<file path="src/rtl/mem_port_arbiter_pkg.sv">
// Shared types for the memory-port arbiter: address type, FSM state encoding
// and the hold counter width.
package mem_port_arbiter_pkg;

  localparam int HOLD_CNT_W = 16;

  typedef logic [31:0] addr_t;

  typedef enum logic {
    ARB_IDLE,
    ARB_OWN
  } arb_state_t;

endpackage

</file>
<file path="src/rtl/mem_port_arbiter_rr_pick.sv">
// Combinational round-robin selector: first requester at or after ptr (wrapping),
// skipping any proc flagged in excl.
module mem_port_arbiter_rr_pick #(
  parameter int N     = 4,
  parameter int IDX_W = $clog2(N)
) (
  input  logic [N-1:0]     req,
  input  logic [IDX_W-1:0] ptr,
  input  logic [N-1:0]     excl,
  output logic             valid,
  output logic [IDX_W-1:0] idx
);

  logic [N-1:0] cand;

  assign cand = req & ~excl;

  // Last assignment wins: the wrapped region (below ptr) is scanned first so the
  // lowest candidate at/after ptr overrides it when one exists.
  always_comb begin
    valid = 1'b0;
    idx   = '0;
    for (int k = N - 1; k >= 0; k--) begin
      if (cand[k] && (IDX_W'(k) < ptr)) begin
        valid = 1'b1;
        idx   = IDX_W'(k);
      end
    end
    for (int k = N - 1; k >= 0; k--) begin
      if (cand[k] && (IDX_W'(k) >= ptr)) begin
        valid = 1'b1;
        idx   = IDX_W'(k);
      end
    end
  end

endmodule

</file>
<file path="src/rtl/mem_port_arbiter.sv">
// Ownership-locked round-robin arbiter for the shared memory port: the owner keeps
// the port while it requests, with fair-share preemption only on a write cycle.
module mem_port_arbiter
  import mem_port_arbiter_pkg::*;
#(
  parameter  int N_PROC   = 4,
  parameter  int ADDR_W   = 32,
  parameter  int DATA_W   = 128,
  parameter  int MAX_HOLD = 16,
  localparam int OWN_W    = $clog2(N_PROC)
) (
  input  logic                 i_clk,
  input  logic                 i_rstn,
  input  logic [N_PROC-1:0]    i_req_rd,
  input  logic [N_PROC-1:0]    i_req_wr,
  input  logic [N_PROC*ADDR_W-1:0] i_addr,
  input  logic [N_PROC*DATA_W-1:0] i_wdata,
  input  logic [N_PROC*2-1:0]  i_wr_size,
  output logic [N_PROC-1:0]    o_grant_rd,
  output logic [N_PROC-1:0]    o_grant_wr,
  output logic [DATA_W-1:0]    o_rdata,
  output logic [ADDR_W-1:0]    o_mem_addr,
  output logic [DATA_W-1:0]    o_mem_wdata,
  output logic [1:0]           o_mem_wr_size,
  output logic                 o_mem_re,
  output logic                 o_mem_we,
  input  logic [DATA_W-1:0]    i_mem_rdata,
  output logic [OWN_W-1:0]     o_owner,
  output logic                 o_busy,
  output logic                 o_hold_err
);

  localparam logic [31:0] MAX_HOLD_U = 32'(MAX_HOLD);
  localparam logic [31:0] ERR_LIM_U  = 32'(4 * MAX_HOLD);

  arb_state_t             state_reg, state_next;
  logic [OWN_W-1:0]       owner_reg, owner_next;
  logic [OWN_W-1:0]       rr_ptr_reg, rr_ptr_next;
  logic [HOLD_CNT_W-1:0]  hold_cnt_reg, hold_cnt_next;
  logic                   hold_err_reg, hold_err_next;

  logic [N_PROC-1:0]      req;
  logic [N_PROC-1:0]      owner_oh;
  logic [N_PROC-1:0]      pick_excl;
  logic [OWN_W-1:0]       owner_inc;
  logic [OWN_W-1:0]       pick_ptr;
  logic [OWN_W-1:0]       pick_idx;
  logic                   pick_valid;
  logic                   busy;
  logic                   owner_req;
  logic                   other_req;
  logic                   preempt;
  logic                   release_own;

  assign req  = i_req_rd | i_req_wr;
  assign busy = (state_reg == ARB_OWN);

  // Read wins over write for the owner so FETCH never loses its grant to a write.
  generate
    for (genvar gi = 0; gi < N_PROC; gi++) begin : g_grant
      assign owner_oh[gi]   = (owner_reg == OWN_W'(gi));
      assign o_grant_rd[gi] = busy & owner_oh[gi] & i_req_rd[gi];
      assign o_grant_wr[gi] = busy & owner_oh[gi] & i_req_wr[gi] & ~i_req_rd[gi];
    end
  endgenerate

  assign owner_req = |(req & owner_oh);
  assign other_req = |(req & ~owner_oh);
  assign owner_inc = (owner_reg == OWN_W'(N_PROC - 1)) ? '0 : owner_reg + OWN_W'(1);

  assign preempt     = (MAX_HOLD != 0) && (32'(hold_cnt_reg) >= MAX_HOLD_U) &&
                       (|o_grant_wr) && other_req;
  assign release_own = busy && (!owner_req || preempt);

  // While owning, the same picker chooses the successor starting after the owner.
  assign pick_ptr  = busy ? owner_inc : rr_ptr_reg;
  assign pick_excl = busy ? owner_oh : '0;

  mem_port_arbiter_rr_pick #(
    .N     (N_PROC),
    .IDX_W (OWN_W)
  ) u_rr_pick (
    .req   (req),
    .ptr   (pick_ptr),
    .excl  (pick_excl),
    .valid (pick_valid),
    .idx   (pick_idx)
  );

  always_comb begin
    state_next    = state_reg;
    owner_next    = owner_reg;
    rr_ptr_next   = rr_ptr_reg;
    hold_cnt_next = hold_cnt_reg;
    unique case (state_reg)
      ARB_IDLE: begin
        if (pick_valid) begin
          state_next    = ARB_OWN;
          owner_next    = pick_idx;
          hold_cnt_next = '0;
        end
      end
      ARB_OWN: begin
        if (release_own) begin
          rr_ptr_next   = owner_inc;
          hold_cnt_next = '0;
          if (pick_valid) begin
            owner_next = pick_idx;
          end else begin
            state_next = ARB_IDLE;
          end
        end else if (hold_cnt_reg != '1) begin
          hold_cnt_next = hold_cnt_reg + HOLD_CNT_W'(1);
        end
      end
      default: begin
        state_next = ARB_IDLE;
      end
    endcase
    hold_err_next = hold_err_reg |
                    ((MAX_HOLD != 0) && (32'(hold_cnt_next) >= ERR_LIM_U));
  end

  always_ff @(posedge i_clk or negedge i_rstn) begin
    if (!i_rstn) begin
      state_reg    <= ARB_IDLE;
      owner_reg    <= '0;
      rr_ptr_reg   <= '0;
      hold_cnt_reg <= '0;
      hold_err_reg <= 1'b0;
    end else begin
      state_reg    <= state_next;
      owner_reg    <= owner_next;
      rr_ptr_reg   <= rr_ptr_next;
      hold_cnt_reg <= hold_cnt_next;
      hold_err_reg <= hold_err_next;
    end
  end

  always_comb begin
    o_mem_addr    = '0;
    o_mem_wdata   = '0;
    o_mem_wr_size = '0;
    if (busy) begin
      o_mem_addr    = i_addr[owner_reg*ADDR_W +: ADDR_W];
      o_mem_wdata   = i_wdata[owner_reg*DATA_W +: DATA_W];
      o_mem_wr_size = i_wr_size[owner_reg*2 +: 2];
    end
  end

  assign o_mem_re   = |o_grant_rd;
  assign o_mem_we   = |o_grant_wr;
  assign o_rdata    = i_mem_rdata;
  assign o_owner    = owner_reg;
  assign o_busy     = busy;
  assign o_hold_err = hold_err_reg;

endmodule

</file>
<file path="config.mk">
export PLATFORM = asap7
export DESIGN_NAME = mem_port_arbiter
export DESIGN_NICKNAME = d
export VERILOG_FILES = /design/src/rtl/mem_port_arbiter_pkg.sv /design/src/rtl/mem_port_arbiter_rr_pick.sv /design/src/rtl/mem_port_arbiter.sv
export SDC_FILE = /design/constraint.sdc
export NUM_CORES = 1
export LEC_CHECK = 0
export ABC_AREA = 1
export BUFFER_PORTS_ARGS = -buffer_cell BUFx3_ASAP7_75t_R
export CAP_MARGIN = 20
export CORE_AREA = 2 2 35.3 35.5
export CORNER = WC
export CTS_BUF_LIST = BUFx8_ASAP7_75t_R
export CTS_CLUSTER_SIZE = 30
export DETAILED_ROUTE_END_ITERATION = 6
export DIE_AREA = 0 0 37.3 37.5
export PLACE_DENSITY = 0.42
export SYNTH_ARGS = -nofsm -noshare
export SYNTH_HDL_FRONTEND = slang
export SYNTH_SLANG_ARGS = --single-unit
</file>
<file path="constraint.sdc">
# times in ps, capacitances in fF
create_clock -name i_clk -period 730 [get_ports i_clk]
set_input_delay 36.5 -clock i_clk [delete_from_list [all_inputs] [get_ports i_clk]]
set_output_delay 36.5 -clock i_clk [all_outputs]
set_load 0.5 [all_outputs]
</file>
==> Word level (Yosys, flattened, before mapping) <==
Cells that the tools add are included.
{ "totals": {"out_inout_bits": 304, "elab_cells": 98, "reg_bits": 22} }
{ "classes": {"n_lt_le_gt_ge": 8, "reduce_logical": 17, "muxes": 30, "n_bitwise": 28, "shift": 3, "n_eq_ne": 5, "add_sub_neg": 2} }
{ "op_table": {"columns": ["cell", "n"], "rows": [
  ["$shiftx A512 B10 Y128", 1],
  ["$mux W128", 1],
  ["$shiftx A128 B8 Y32", 1],
  ["$mux W16", 3],
  ["$mux W32", 1],
  ["$pmux W16 S2", 1],
  ["$mux W2", 12],
  ["$add A16 B1 Y16 const B", 1],
  ["$and A1 B1 Y1", 16],
  ["$ge A16 B5 Y1 const B", 1],
  ["$ge A16 B7 Y1 const B", 1],
  ["$ne A16 B16 Y1 const B", 1],
  ["$reduce_or A4 Y1", 4],
  ["$and A4 B4 Y4", 3],
  ["$logic_and A1 B1 Y1", 9],
  ["$mux W1", 9],
  ["$not A4 Y4", 2],
  ["$shiftx A8 B4 Y2", 1],
  ["$not A1 Y1", 5],
  ["$eq A2 B2 Y1 const B", 2],
  ["$ge A1 B2 Y1 const A", 2],
  ["$lt A1 B2 Y1 const A", 2],
  ["$mux W4", 1],
  ["$or A4 B4 Y4", 1],
  ["other kinds (12)", 12]
]} }

==> Logic depth before layout (Yosys ltp) <==
Gate-level depths: netlist of the first run.
{ "logic_depth": {"word_depth": 16, "depth_mapped": 15} }

==> Hierarchy <==
Synthesis of the first run repeated with hierarchy kept, for this count alone.
{ "hier_totals": {"cells_unflattened": 957, "area_unflattened_um2": 105.326} }
{ "by_module_without_submodules": {"columns": ["mod", "cells_per_inst", "n_inst", "area_each_um2"], "rows": [
  ["mem_port_arbiter", 933, 1, 102.774],
  ["mem_port_arbiter_rr_pick", 24, 1, 2.552]
]} }

==> Worst setup path after synthesis of the first run <==
No wires, ideal clock.
{ "synth_timing": {"kind": "reg2reg", "from": "register state_reg, in the netlist o_busy", "to": "register hold_err_reg, in the netlist o_hold_err", "t_arrival_ps": 503.0, "stages_incl_launch_ff": 14, "setup_time_ps": 35.6, "path_slack_ps": 191.4, "n_path_buf": 2, "period_less_slack_ps": 538.6, "path_cell_list": "DFFASRHQNx1 > BUFx12f > INVx4 > BUFx12f > NOR2x2 > AOI21x1 > NOR3x1 > AOI21x1 > NAND2x1 > NOR2x2 > AOI22x1 > NAND2x1 > NOR2x1 > NAND2x2"} }
{ "synth_between": {"elab_chain_cells": 15, "word_cells_on_any_way": 46, "cone_classes": "order compare: 7; mux: 12; bitwise: 16; reduce/logical: 11"} }
{ "synth_lines": {"columns": ["item", "line", "text"], "rows": [
  ["from (decl)", "mem_port_arbiter.sv:36", "arb_state_t state_reg, state_next;"],
  ["from (signal assigned)", "mem_port_arbiter.sv:132", "state_reg <= state_next;"],
  ["parallel branches: the longest is 12 deep, another holds $lt A2 B2 Y1", null, null],
  ["$pmux W16 S2 *", "mem_port_arbiter.sv:95", "unique case (state_reg)"],
  ["$ge A16 B7 Y1 *", "mem_port_arbiter.sv:121", "((MAX_HOLD != 0) && (32'(hold_cnt_next) >= ERR_LIM_U));"],
  ["$or A1 B1 Y1 *", "mem_port_arbiter.sv:120", "hold_err_next = hold_err_reg |"],
  ["named net hold_err_next", "mem_port_arbiter.sv:40", "logic hold_err_reg, hold_err_next;"],
  ["to (signal assigned)", "mem_port_arbiter.sv:136", "hold_err_reg <= hold_err_next;"],
  ["to (decl)", "mem_port_arbiter.sv:40", null]
]} }
Mark *: on every way through the listed nets, which the timed path passes.
A chain may end at the register's enable or synchronous reset.

==> Worst setup path in the final report of the first run <==
{ "layout_timing": {"from": "register state_reg, in the netlist o_busy", "to": "output o_mem_addr[16]"} }
{ "layout_between": {"elab_chain_cells": 1} }
{ "layout_lines": {"columns": ["item", "line", "text"], "rows": [
  ["$mux W32", "mem_port_arbiter.sv:144", "if (busy) begin"],
  ["to (decl)", "mem_port_arbiter.sv:22", "output logic [ADDR_W-1:0] o_mem_addr,"]
]} }
Every way passes these cells.

==> impl_metrics.ini, run 1 <==
[run_status]
status = completed

[logic_synthesis]
syn-cell-area_um2 = 105
ys_warn_count = 1
ys_seq_elements = 22
synth-seq-area-share_pct = 7.95
synthDistinctLibCells = 30
synth_cells = 960
syn_avg_cell_area_um2 = 0.109

[route]
drtPass1Iterations = 4
wire_per_inst_um = 5.16
drt_iter0_markers = 197
ant_nets = 0
viasPerCell = 7.22
drc = 0
num_vias = 13862
drt_wl_total_um = 9910

[final_layout]
drive_gt1_share_pct = 65.1
stdcell_count = 1919
diodes = 0
synthToLayoutAreaGrowth_pct = 65.0
final_util_pct = 15.7
nets = 2399
largest_reg_flops = 16
final_common_cell = BUFx3
final_cell_mix = BUFx3, AO22x1, OA21x2, INVx1, NAND2x1
post-route-cell-area_um2 = 173

[clock_network]
cts_setup_buffers = 0
ctsHtreeMaxLevel = 1
root_buffer = BUFx8
clk_path_buf_depth = 2
clock_latency_ps = 66
cts_made_buffers = 3
cts_num_sinks = 22
clkTransAtPathRegs_ps = 25
cts_tree = done

[worst_setup_path]
endpoint_kind = primary output
setup.reg_to_reg.worst_slack_ps = 74
critical_path_peak_fanout = 66
cp-start-kind = register
cp.required_ps = 694
arrival_ps = 645
r2r-start = o_owner[0]
critPathKind = register to primary output
r2r_cells = 13
timing.rr.end = o_hold_err

[sta]
worstMarginPinSlew_ps = 297
fin_tns_setup_ps = 0
fin_crit_ps = 682
slew_viol_final = 0
finalSetupViolCount = 0
finClkSkew_ps = 3.67
rsz0062_at_grt = false
period_share_pct = 93.4
slew_headroom_pct = 7.07
holdWs_ps = 3.50
fmax_ghz = 1.47
finalHoldViolations = 0

[global_route]
grt_max_degree = 78
grt.overflow.total = 0
grt_pass1_vias = 12886
grt_pass1_wl_um = 12300
grtUsageTotal_pct = 7.95

[placement]
dpl_cell_area_um2 = 173
dp_cells = 1915
routabilityCongestion = 0.627
port-buffer-count = 833
dp_hpwl_um = 8950

[worst_hold_path]
hold_class = input pin to asynchronous set/reset pin

[power_and_ir_drop]
p_per_area_nw_per_um2 = 6390
vdd_ir_drop_max_mv = 2.20
leakagePower_nw = 2110

[floorplanning]
coreArea_um2 = 1100
die_h_um = 37.5
initial_core_util_pct = 9.52
die_x_um = 37.3
die_area_um2 = 1400
rows = 123
io-pin-count = 1090

[run]
maxCapViolCount = 0
==> synth_stat cells (all sizes together) <==
master       n  area, µm²
AND2         8      0.700
AND3         6      0.525
AO21        11      0.962
AO22       324       42.5
AO31         1      0.233
AO32         4      0.467
AOI21        9       1.05
AOI22        5      0.729
BUF        226       17.1
DFFASRHQN   22       8.34
INV         53       2.43
NAND2       42       3.73
NAND3        4      0.773
NOR2        43       3.99
NOR3         5      0.802
OA21       166       16.9
OAI21       18       2.10
OAI22        2      0.292
OR2          2      0.175
OR3          2      0.175
OR4          1      0.102
TIEHI        1     0.0437
XOR2         5      0.802
==> layer usage <==
metal	up-vias	wire (µm)	track usage, %	part of all wire, %
M1	4778	-	-	-
M2	6951	3080	13.6	31
M3	1360	3380	12.0	34
M4	639	1800	7.49	18
M5	124	1460	6.29	15
M6	10	185	1.49	1.9
M7	-	0	0	0
==> area by class of cell <==
cell class	count	area [µm²]
Tap cell	308	8.98
Multi-Input combinational cell	658	77.1
Timing Repair Buffer	853	74.7
Tie cell	22	0.962
Inverter	53	2.54
Fill cell	4609	930
Sequential cell	22	8.34
Clock buffer	3	0.525
==> where the power goes <==
part / switching [mW] / total [mW] / leakage, nW / internal, mW
registers: 0.00763 / 0.0344 / 44.0 / 0.0267
logic: 0.485 / 1.05 / 2060 / 0.565
clock network: 0.00834 / 0.0193 / 9.90 / 0.0110
==> what timing repair did <==
item,CTS,global route
hold buffers,1,0
resized for setup,0,0
endpoints found under the hold margin,22,0
==> how the worst max path moves through the flow <==
| stage | endpoint | cells after the start | slack, ps | from |
|---|---|---|---|---|
| floorplan | o_hold_err | 13 | 191 | o_busy |
| global placement | o_hold_err | 13 | 52 | o_owner[0] |
| detailed placement | o_hold_err | 13 | 70 | o_owner[0] |
| global route | o_mem_addr[16] | 5 | 17 | o_busy |
| finish | o_mem_addr[16] | 5 | 48 | o_busy |
| CTS | o_mem_addr[16] | 5 | 51 | o_busy |
==> per-stage QoR <==
| step | total power [mW] | worst slack [ps] |
|---|---|---|
| after floorplan | 0.601 | 191 |
| after detailed placement | 1.13 | 69.9 |
| after global placement | 1.13 | 51.6 |
| final | 1.11 | 48.2 |
| after global routing | 1.19 | 17.4 |
| after CTS | 1.15 | 50.8 |
==> cells by family (layout without fill, tap and decap cells) <==
logic type                Yosys count  count (layout)  synth area share, %
AOI/OAI and AO/OA                 540             540                 62.2
buffers and inverters             279             909                 18.6
and+or+nand+nor                   113             113                 10.5
DFF                                22              22                 7.95
xor gates and xnor gates            5               5                0.764
other                               1              22               0.0417
==> worst max-delay path, stage by stage, from the launching register on <==
cell,delay (ps)
DFFASRHQNx1,165
INVx6,37
BUFx5,99
BUFx5,117
OA21x2,73
BUFx3,32
Note: power is estimated with default switching activity, not from simulation.
==> run 2: changes to the inputs <==
Settings changed: ABC_AREA 1 to 0, CORE_AREA 2 2 35.3 35.5 to 2 2 35.6 35.8, DIE_AREA 0 0 37.3 37.5 to 0 0 37.6 37.8, PLACE_DENSITY 0.42 to unset, PLACE_DENSITY_LB_ADDON set to 0.15.
==> run 2 against run 1 <==
Compared with the run above:
- worst setup slack got worse by 25 ps
- non-clock buffer count is 10 higher
- core utilization is 2.3 points higher
- die area is 1.6% higher
- combinational power is 16% higher
- global-route usage fell by 0.63 points
- clock power increased by 6%
- final cell count is 24% higher
- critical path type unchanged
- critical endpoint is now o_mem_wdata[68]
==> impl_metrics.ini, run 2 <==
[run_status]
status = completed

[global_route]
grt.overflow.total = 0
grt_pass1_vias = 15380
grt_max_degree = 97
grtUsageTotal_pct = 7.32
grt_pass1_wl_um = 12100

[placement]
dp_cells = 2371
dp_hpwl_um = 7890
port-buffer-count = 833
pre_cts_ws_ps = 90.6
dpl_cell_area_um2 = 201
routabilityCongestion = 0.610

[worst_setup_path]
r2r-start = o_owner[0]
cp_common_cell = BUFx6f
setup.reg_to_reg.worst_slack_ps = 92
crit_chain = BUFx6f, BUFx6f, AND2x2, AO21x1, OR2x2, OA211x2, BUFx3
critPathKind = register to primary output
arrival_ps = 670
cp-start-kind = register
critical_path_peak_fanout = 96
timing.rr.end = hold_cnt_reg[5]
critical-path-slowest-cell = DFFASRHQNx1
endpoint_kind = primary output
critPathBufInv = 3
cp.required_ps = 694
r2r_cells = 10
slowest_delay_ps = 145
critPathTopFamily = buffers and inverters

[logic_synthesis]
synth_top_area_share_pct = 20.9
ys_warn_count = 1
ys_seq_elements = 22
synthDistinctLibCells = 38
async_reset_ff_share_pct = 100
synth-compound-area-share_pct = 37.6
synth_xor_area_share_pct = 0.110
synth_cells = 1600
synth_comb_area_leader = compound AO/OA/AOI/OAI gates
yosys-top-cells-count = BUFx2, AO21x1, AND2x2, OA211x2, OR2x2
synthAdderAreaFrac_pct = 0
synth-simple-area-share_pct = 34.4
synth_area_leaders = BUFx2, AO21x1, AND2x2
synth-seq-area-share_pct = 5.69
syn-cell-area_um2 = 146
synth.most_common_cell = BUFx2
yosysTopAreaCell = BUFx2
syn_avg_cell_area_um2 = 0.0915
synthFlopType = DFFASRHQNx1

[power_and_ir_drop]
p_comb_share_pct = 95.7
leakagePower_nw = 2700
switching_power_uw = 501
p_clk_share_pct = 1.6
power_frac_seq_pct = 2.7
p_sw_share_pct = 39.2
p_per_area_nw_per_um2 = 6340
p_int_uw = 775
vdd_ir_drop_max_mv = 1.38

[route]
drt_wl_total_um = 9280
num_vias = 16424
wl_m3_um = 3060
wl_m2_um = 2860
drc = 0
drtPass1Iterations = 6
wire_per_inst_um = 3.91
m4_length_um = 1650
viasPerCell = 6.92
ant_nets = 0
drt_iter0_markers = 332

[sta]
slew_viol_final = 0
fin_crit_ps = 707
slew_headroom_pct = 11.7
worstMarginPinSlew_ps = 283
finalSetupViolCount = 0
finalHoldViolations = 0
fmax_ghz = 1.41
finClkSkew_ps = 3.41
rsz0062_at_grt = false
period_share_pct = 96.8
fin_ws_ps = 23.2
fin_tns_setup_ps = 0

[clock_network]
cts_setup_buffers = 0
cts_tree = done
clk_path_buf_depth = 2
cts_num_sinks = 22
clock_latency_ps = 66
cts_made_buffers = 3
clkTransAtPathRegs_ps = 26
ctsHtreeMaxLevel = 1
root_buffer = BUFx8

[final_layout]
stdcell_count = 2375
post-route-cell-area_um2 = 202
final_common_cell = BUFx3
multi_input_area_um2 = 106
nets = 2852
fillers = 5060
drive_gt1_share_pct = 75.2
diodes = 0
synthToLayoutAreaGrowth_pct = 37.9
seq_area_um2 = 8.34
largest_reg_flops = 16
final_util_pct = 18.0
final_cell_mix = BUFx3, AO21x1, AND2x2, OA211x2, OR2x2

[floorplanning]
io-pin-count = 1090
die_x_um = 37.6
die_h_um = 37.8
coreArea_um2 = 1120
die_area_um2 = 1420
rows = 124
initial_core_util_pct = 13.0

[worst_hold_path]
hold_class = input pin to asynchronous set/reset pin

[run]
maxCapViolCount = 0
[run 2: cell types whose count changed after synthesis, sizes merged, moves of 20 or more]
| cell | before | now |
|---|---|---|
| OA211 | 0 | 169 |
| AND2 | 8 | 332 |
| NAND2 | 42 | 7 |
| INV | 53 | 33 |
| AO21 | 11 | 342 |
| OA21 | 166 | 7 |
| OR2 | 2 | 168 |
| NOR2 | 43 | 14 |
| AO22 | 324 | 2 |
| BUF | 226 | 423 |
[run 2: kinds of logic after synthesis]
group / Yosys count
AOI/OAI and AO/OA: 551
xor gates and xnor gates: 1
buffers and inverters: 456
DFF: 22
other: 1
and+or+nand+nor: 569
[run 2: layout make-up]
cell class	instances	share of cell area, %
Tie cell	22	0.477
Clock buffer	3	0.260
Sequential cell	22	4.13
Timing Repair Buffer	863	37.6
Multi-Input combinational cell	1121	52.3
Tap cell	311	4.49
Inverter	33	0.794
[run 2: repair_timing]
action | CTS | global route
gates resized for setup | 0 | 1
hold buffers | 1 | 0
endpoints found under the hold margin | 22 | 0
endpoints found under the setup margin | 0 | 5
[run 2: through the flow]
step	power [mW]	hold WS [ps]
finish	1.28	2.19
global route	1.36	5.26
CTS	1.31	5.57
detailed placement	1.28	57.8
global placement	1.28	57.9
floorplan	1.00	8.25
[run 2: per-layer routing]
| layer | part of all wire (%) | GRT usage [%] | vias to the layer above |
|---|---|---|---|
| M1 | - | - | 6062 |
| M2 | 31 | 12.6 | 8115 |
| M3 | 33 | 10.7 | 1380 |
| M4 | 18 | 6.29 | 737 |
| M5 | 17 | 7.01 | 108 |
| M6 | 1.4 | 1.01 | 22 |
| M7 | 0.022 | 0 | - |
[run 2: power by group through the flow]
| stage | logic, mW | clock network, mW | registers, mW |
|---|---|---|---|
| after floorplan | 0.971 | 0 | 0.0323 |
| after global placement | 1.25 | 0 | 0.0347 |
| after detailed placement | 1.25 | 0 | 0.0348 |
| after CTS | 1.25 | 0.0212 | 0.0343 |
| after global routing | 1.30 | 0.0222 | 0.0347 |
| final | 1.22 | 0.0204 | 0.0343 |
[run 2: how the worst max path moves through the flow]
stage          startpoint              end  slack [ps]  depth (start not counted)
3_3_place_gp   o_owner[0]  hold_cnt_reg[5]          91                         10
2_1_floorplan  o_owner[0]       o_hold_err         148                         10
4_1_cts        o_owner[0]  o_mem_wdata[37]          31                          7
3_5_place_dp   o_owner[0]  hold_cnt_reg[5]          91                         10
6_report       o_owner[0]  o_mem_wdata[68]          23                          7
5_1_grt        o_owner[0]  o_mem_wdata[40]           2                          7
==> run 3: changes to the inputs <==
Settings changed: ABC_AREA 0 to 1, CORE_AREA 2 2 35.6 35.8 to 2 2 35.3 35.5, DIE_AREA 0 0 37.6 37.8 to 0 0 37.3 37.5.
==> run 3 against run 2 <==
Compared with the run above:
- non-clock buffer count is 13 lower
- combinational power is 18% lower
- sequential power is 5% lower
- die area is 1.6% lower
- first-iteration DRC count is 60% lower
- routed wire length is 0.81% higher
- global-route usage is 0.19 points higher
- worst setup slack better by 20 ps
- clock skew is 0.19 ps higher
- largest power group unchanged
- via count is 18% lower
- clock-buffer cell count is 1 higher
- critical path depth is 2 lower
==> impl_metrics.ini, run 3 (same netlist as run 1, synthesis figures left out) <==
[route]
wire_per_inst_um = 4.88
ant_nets = 0
drc = 0
drt_wl_total_um = 9360
drtPass1Iterations = 4
viasPerCell = 7.06
drt_iter0_markers = 133
num_vias = 13542

[power_and_ir_drop]
leakagePower_nw = 2130
p_per_area_nw_per_um2 = 6110
total_power_mw = 1.06
switching_power_uw = 450
p_clk_share_pct = 2.3
vdd_ir_drop_max_mv = 1.87
power_frac_seq_pct = 3.1
p_int_uw = 608
p_comb_share_pct = 94.7
p_sw_share_pct = 42.5

[clock_network]
clock_latency_ps = 67
cts_resized = 0
root_buffer = BUFx8
cts_tree = done
cts_num_sinks = 22
clkTransAtPathRegs_ps = 25
cts_setup_buffers = 0
cts_made_buffers = 3
ctsHtreeMaxLevel = 1
clk_path_buf_depth = 2

[final_layout]
final_common_cell = BUFx3
diodes = 0
final_cell_mix = BUFx3, AO22x1, OA21x2, INVx1, NAND2x1
nets = 2396
largest_reg_flops = 16
final_util_pct = 15.7
synthToLayoutAreaGrowth_pct = 65.4
drive_gt1_share_pct = 65.1

[sta]
fin_crit_ps = 687
slew_viol_final = 0
rsz0062_at_grt = false
worstMarginPinSlew_ps = 269
period_share_pct = 94.1
finalSetupViolCount = 0
slew_headroom_pct = 16.0
finalHoldViolations = 0
fmax_ghz = 1.46
fin_tns_setup_ps = 0
finClkSkew_ps = 3.60

[floorplanning]
io-pin-count = 1090
rows = 123
initial_core_util_pct = 9.52
die_area_um2 = 1400
die_x_um = 37.3
coreArea_um2 = 1100
die_h_um = 37.5

[placement]
dp_hpwl_um = 8170
port-buffer-count = 833
routabilityCongestion = 0.589

[worst_hold_path]
hold_class = input pin to asynchronous set/reset pin

[worst_setup_path]
crit_start = o_busy
critical_path_peak_fanout = 57
r2r-start = o_owner[1]
cp.required_ps = 694
endpoint_kind = primary output
cp-start-kind = register
arrival_ps = 650
critPathKind = register to primary output

[global_route]
grtUsageTotal_pct = 7.51
grt_pass1_wl_um = 11700
grt.overflow.total = 0
grt_max_degree = 93
grt_pass1_vias = 12662

[run_status]
status = completed

[run]
maxCapViolCount = 0
==> run 3: changes by cell type in the layout (fill, tap and decap cells not counted), moves of 7 or more <==
cell,before,now
AND2x2,331,8
AND4x1,7,0
AO21x1,341,11
AO22x1,2,324
BUFx2,14,5
INVx1,30,48
NAND2x1,7,41
NOR2x1,13,39
OA211x2,169,0
OA21x2,7,166
OAI21x1,7,18
OR2x2,168,2
OR3x1,19,2
==> run 3: final timing paths <==
check,to,slack (ps),cells past startpoint
max in group asynchronous,o_owner[1],694,2
max reg2reg,o_hold_err,119,13
min reg2reg,hold_cnt_reg[11],107,1
max,o_mem_wdata[63],43,5
min,hold_cnt_reg[2],5,2
min in group i_clk,o_rdata[121],73,0
==> run 3: routing by layer <==
layer,routed length (µm),GRT usage (%),part of all wire [%],up-vias
M1,-,-,-,4773
M4,1720,7.21,18,661
M3,3050,10.9,33,1280
M7,0,0,0,-
M2,2920,12.9,31,6684
M6,192,1.50,2.1,8
M5,1480,6.35,16,136
==> run 3: power groups by stage <==
stage                     Clock (mW)  Sequential (mW)  Combinational, mW
after floorplan                    0           0.0309              0.571
after global placement             0           0.0332               1.04
after detailed placement           0           0.0331               1.03
after CTS                     0.0252           0.0326               1.04
after global routing          0.0262           0.0329               1.08
final                         0.0242           0.0325               1.00
==> run 3: what timing repair did <==
action                     in CTS  in global routing
hold buffers                    1                  0
setup endpoints to repair       0                  0
hold endpoints to repair       22                  0
==> run 3: worst max-delay path, stage by stage (launching register included) <==
cell and delay, ps:
DFFASRHQNx1 156, INVx6 50, BUFx2 111, BUFx5 111, OA21x2 63, BUFx3 26
==> run 3: per-stage QoR <==
stage	cells	hold WS, ps	area, µm²	worst slack (ps)
after floorplan	981	8.25	106	191
after global placement	1910	59.9	172	105
after detailed placement	1910	60.6	172	105
after CTS	1915	6.87	173	42.3
after global routing	1917	9.53	174	10.1
final	1917	5.42	174	43.2
==> run 3: cell type report <==
type                       count  area [µm²]
tap                          308        8.98
multi-input combinational    658        77.1
sequential                    22        8.34
clock buffer                   4       0.700
fill                        4723         929
tie                           22       0.962
timing repair buffer         850        75.0
inverter                      53        2.54
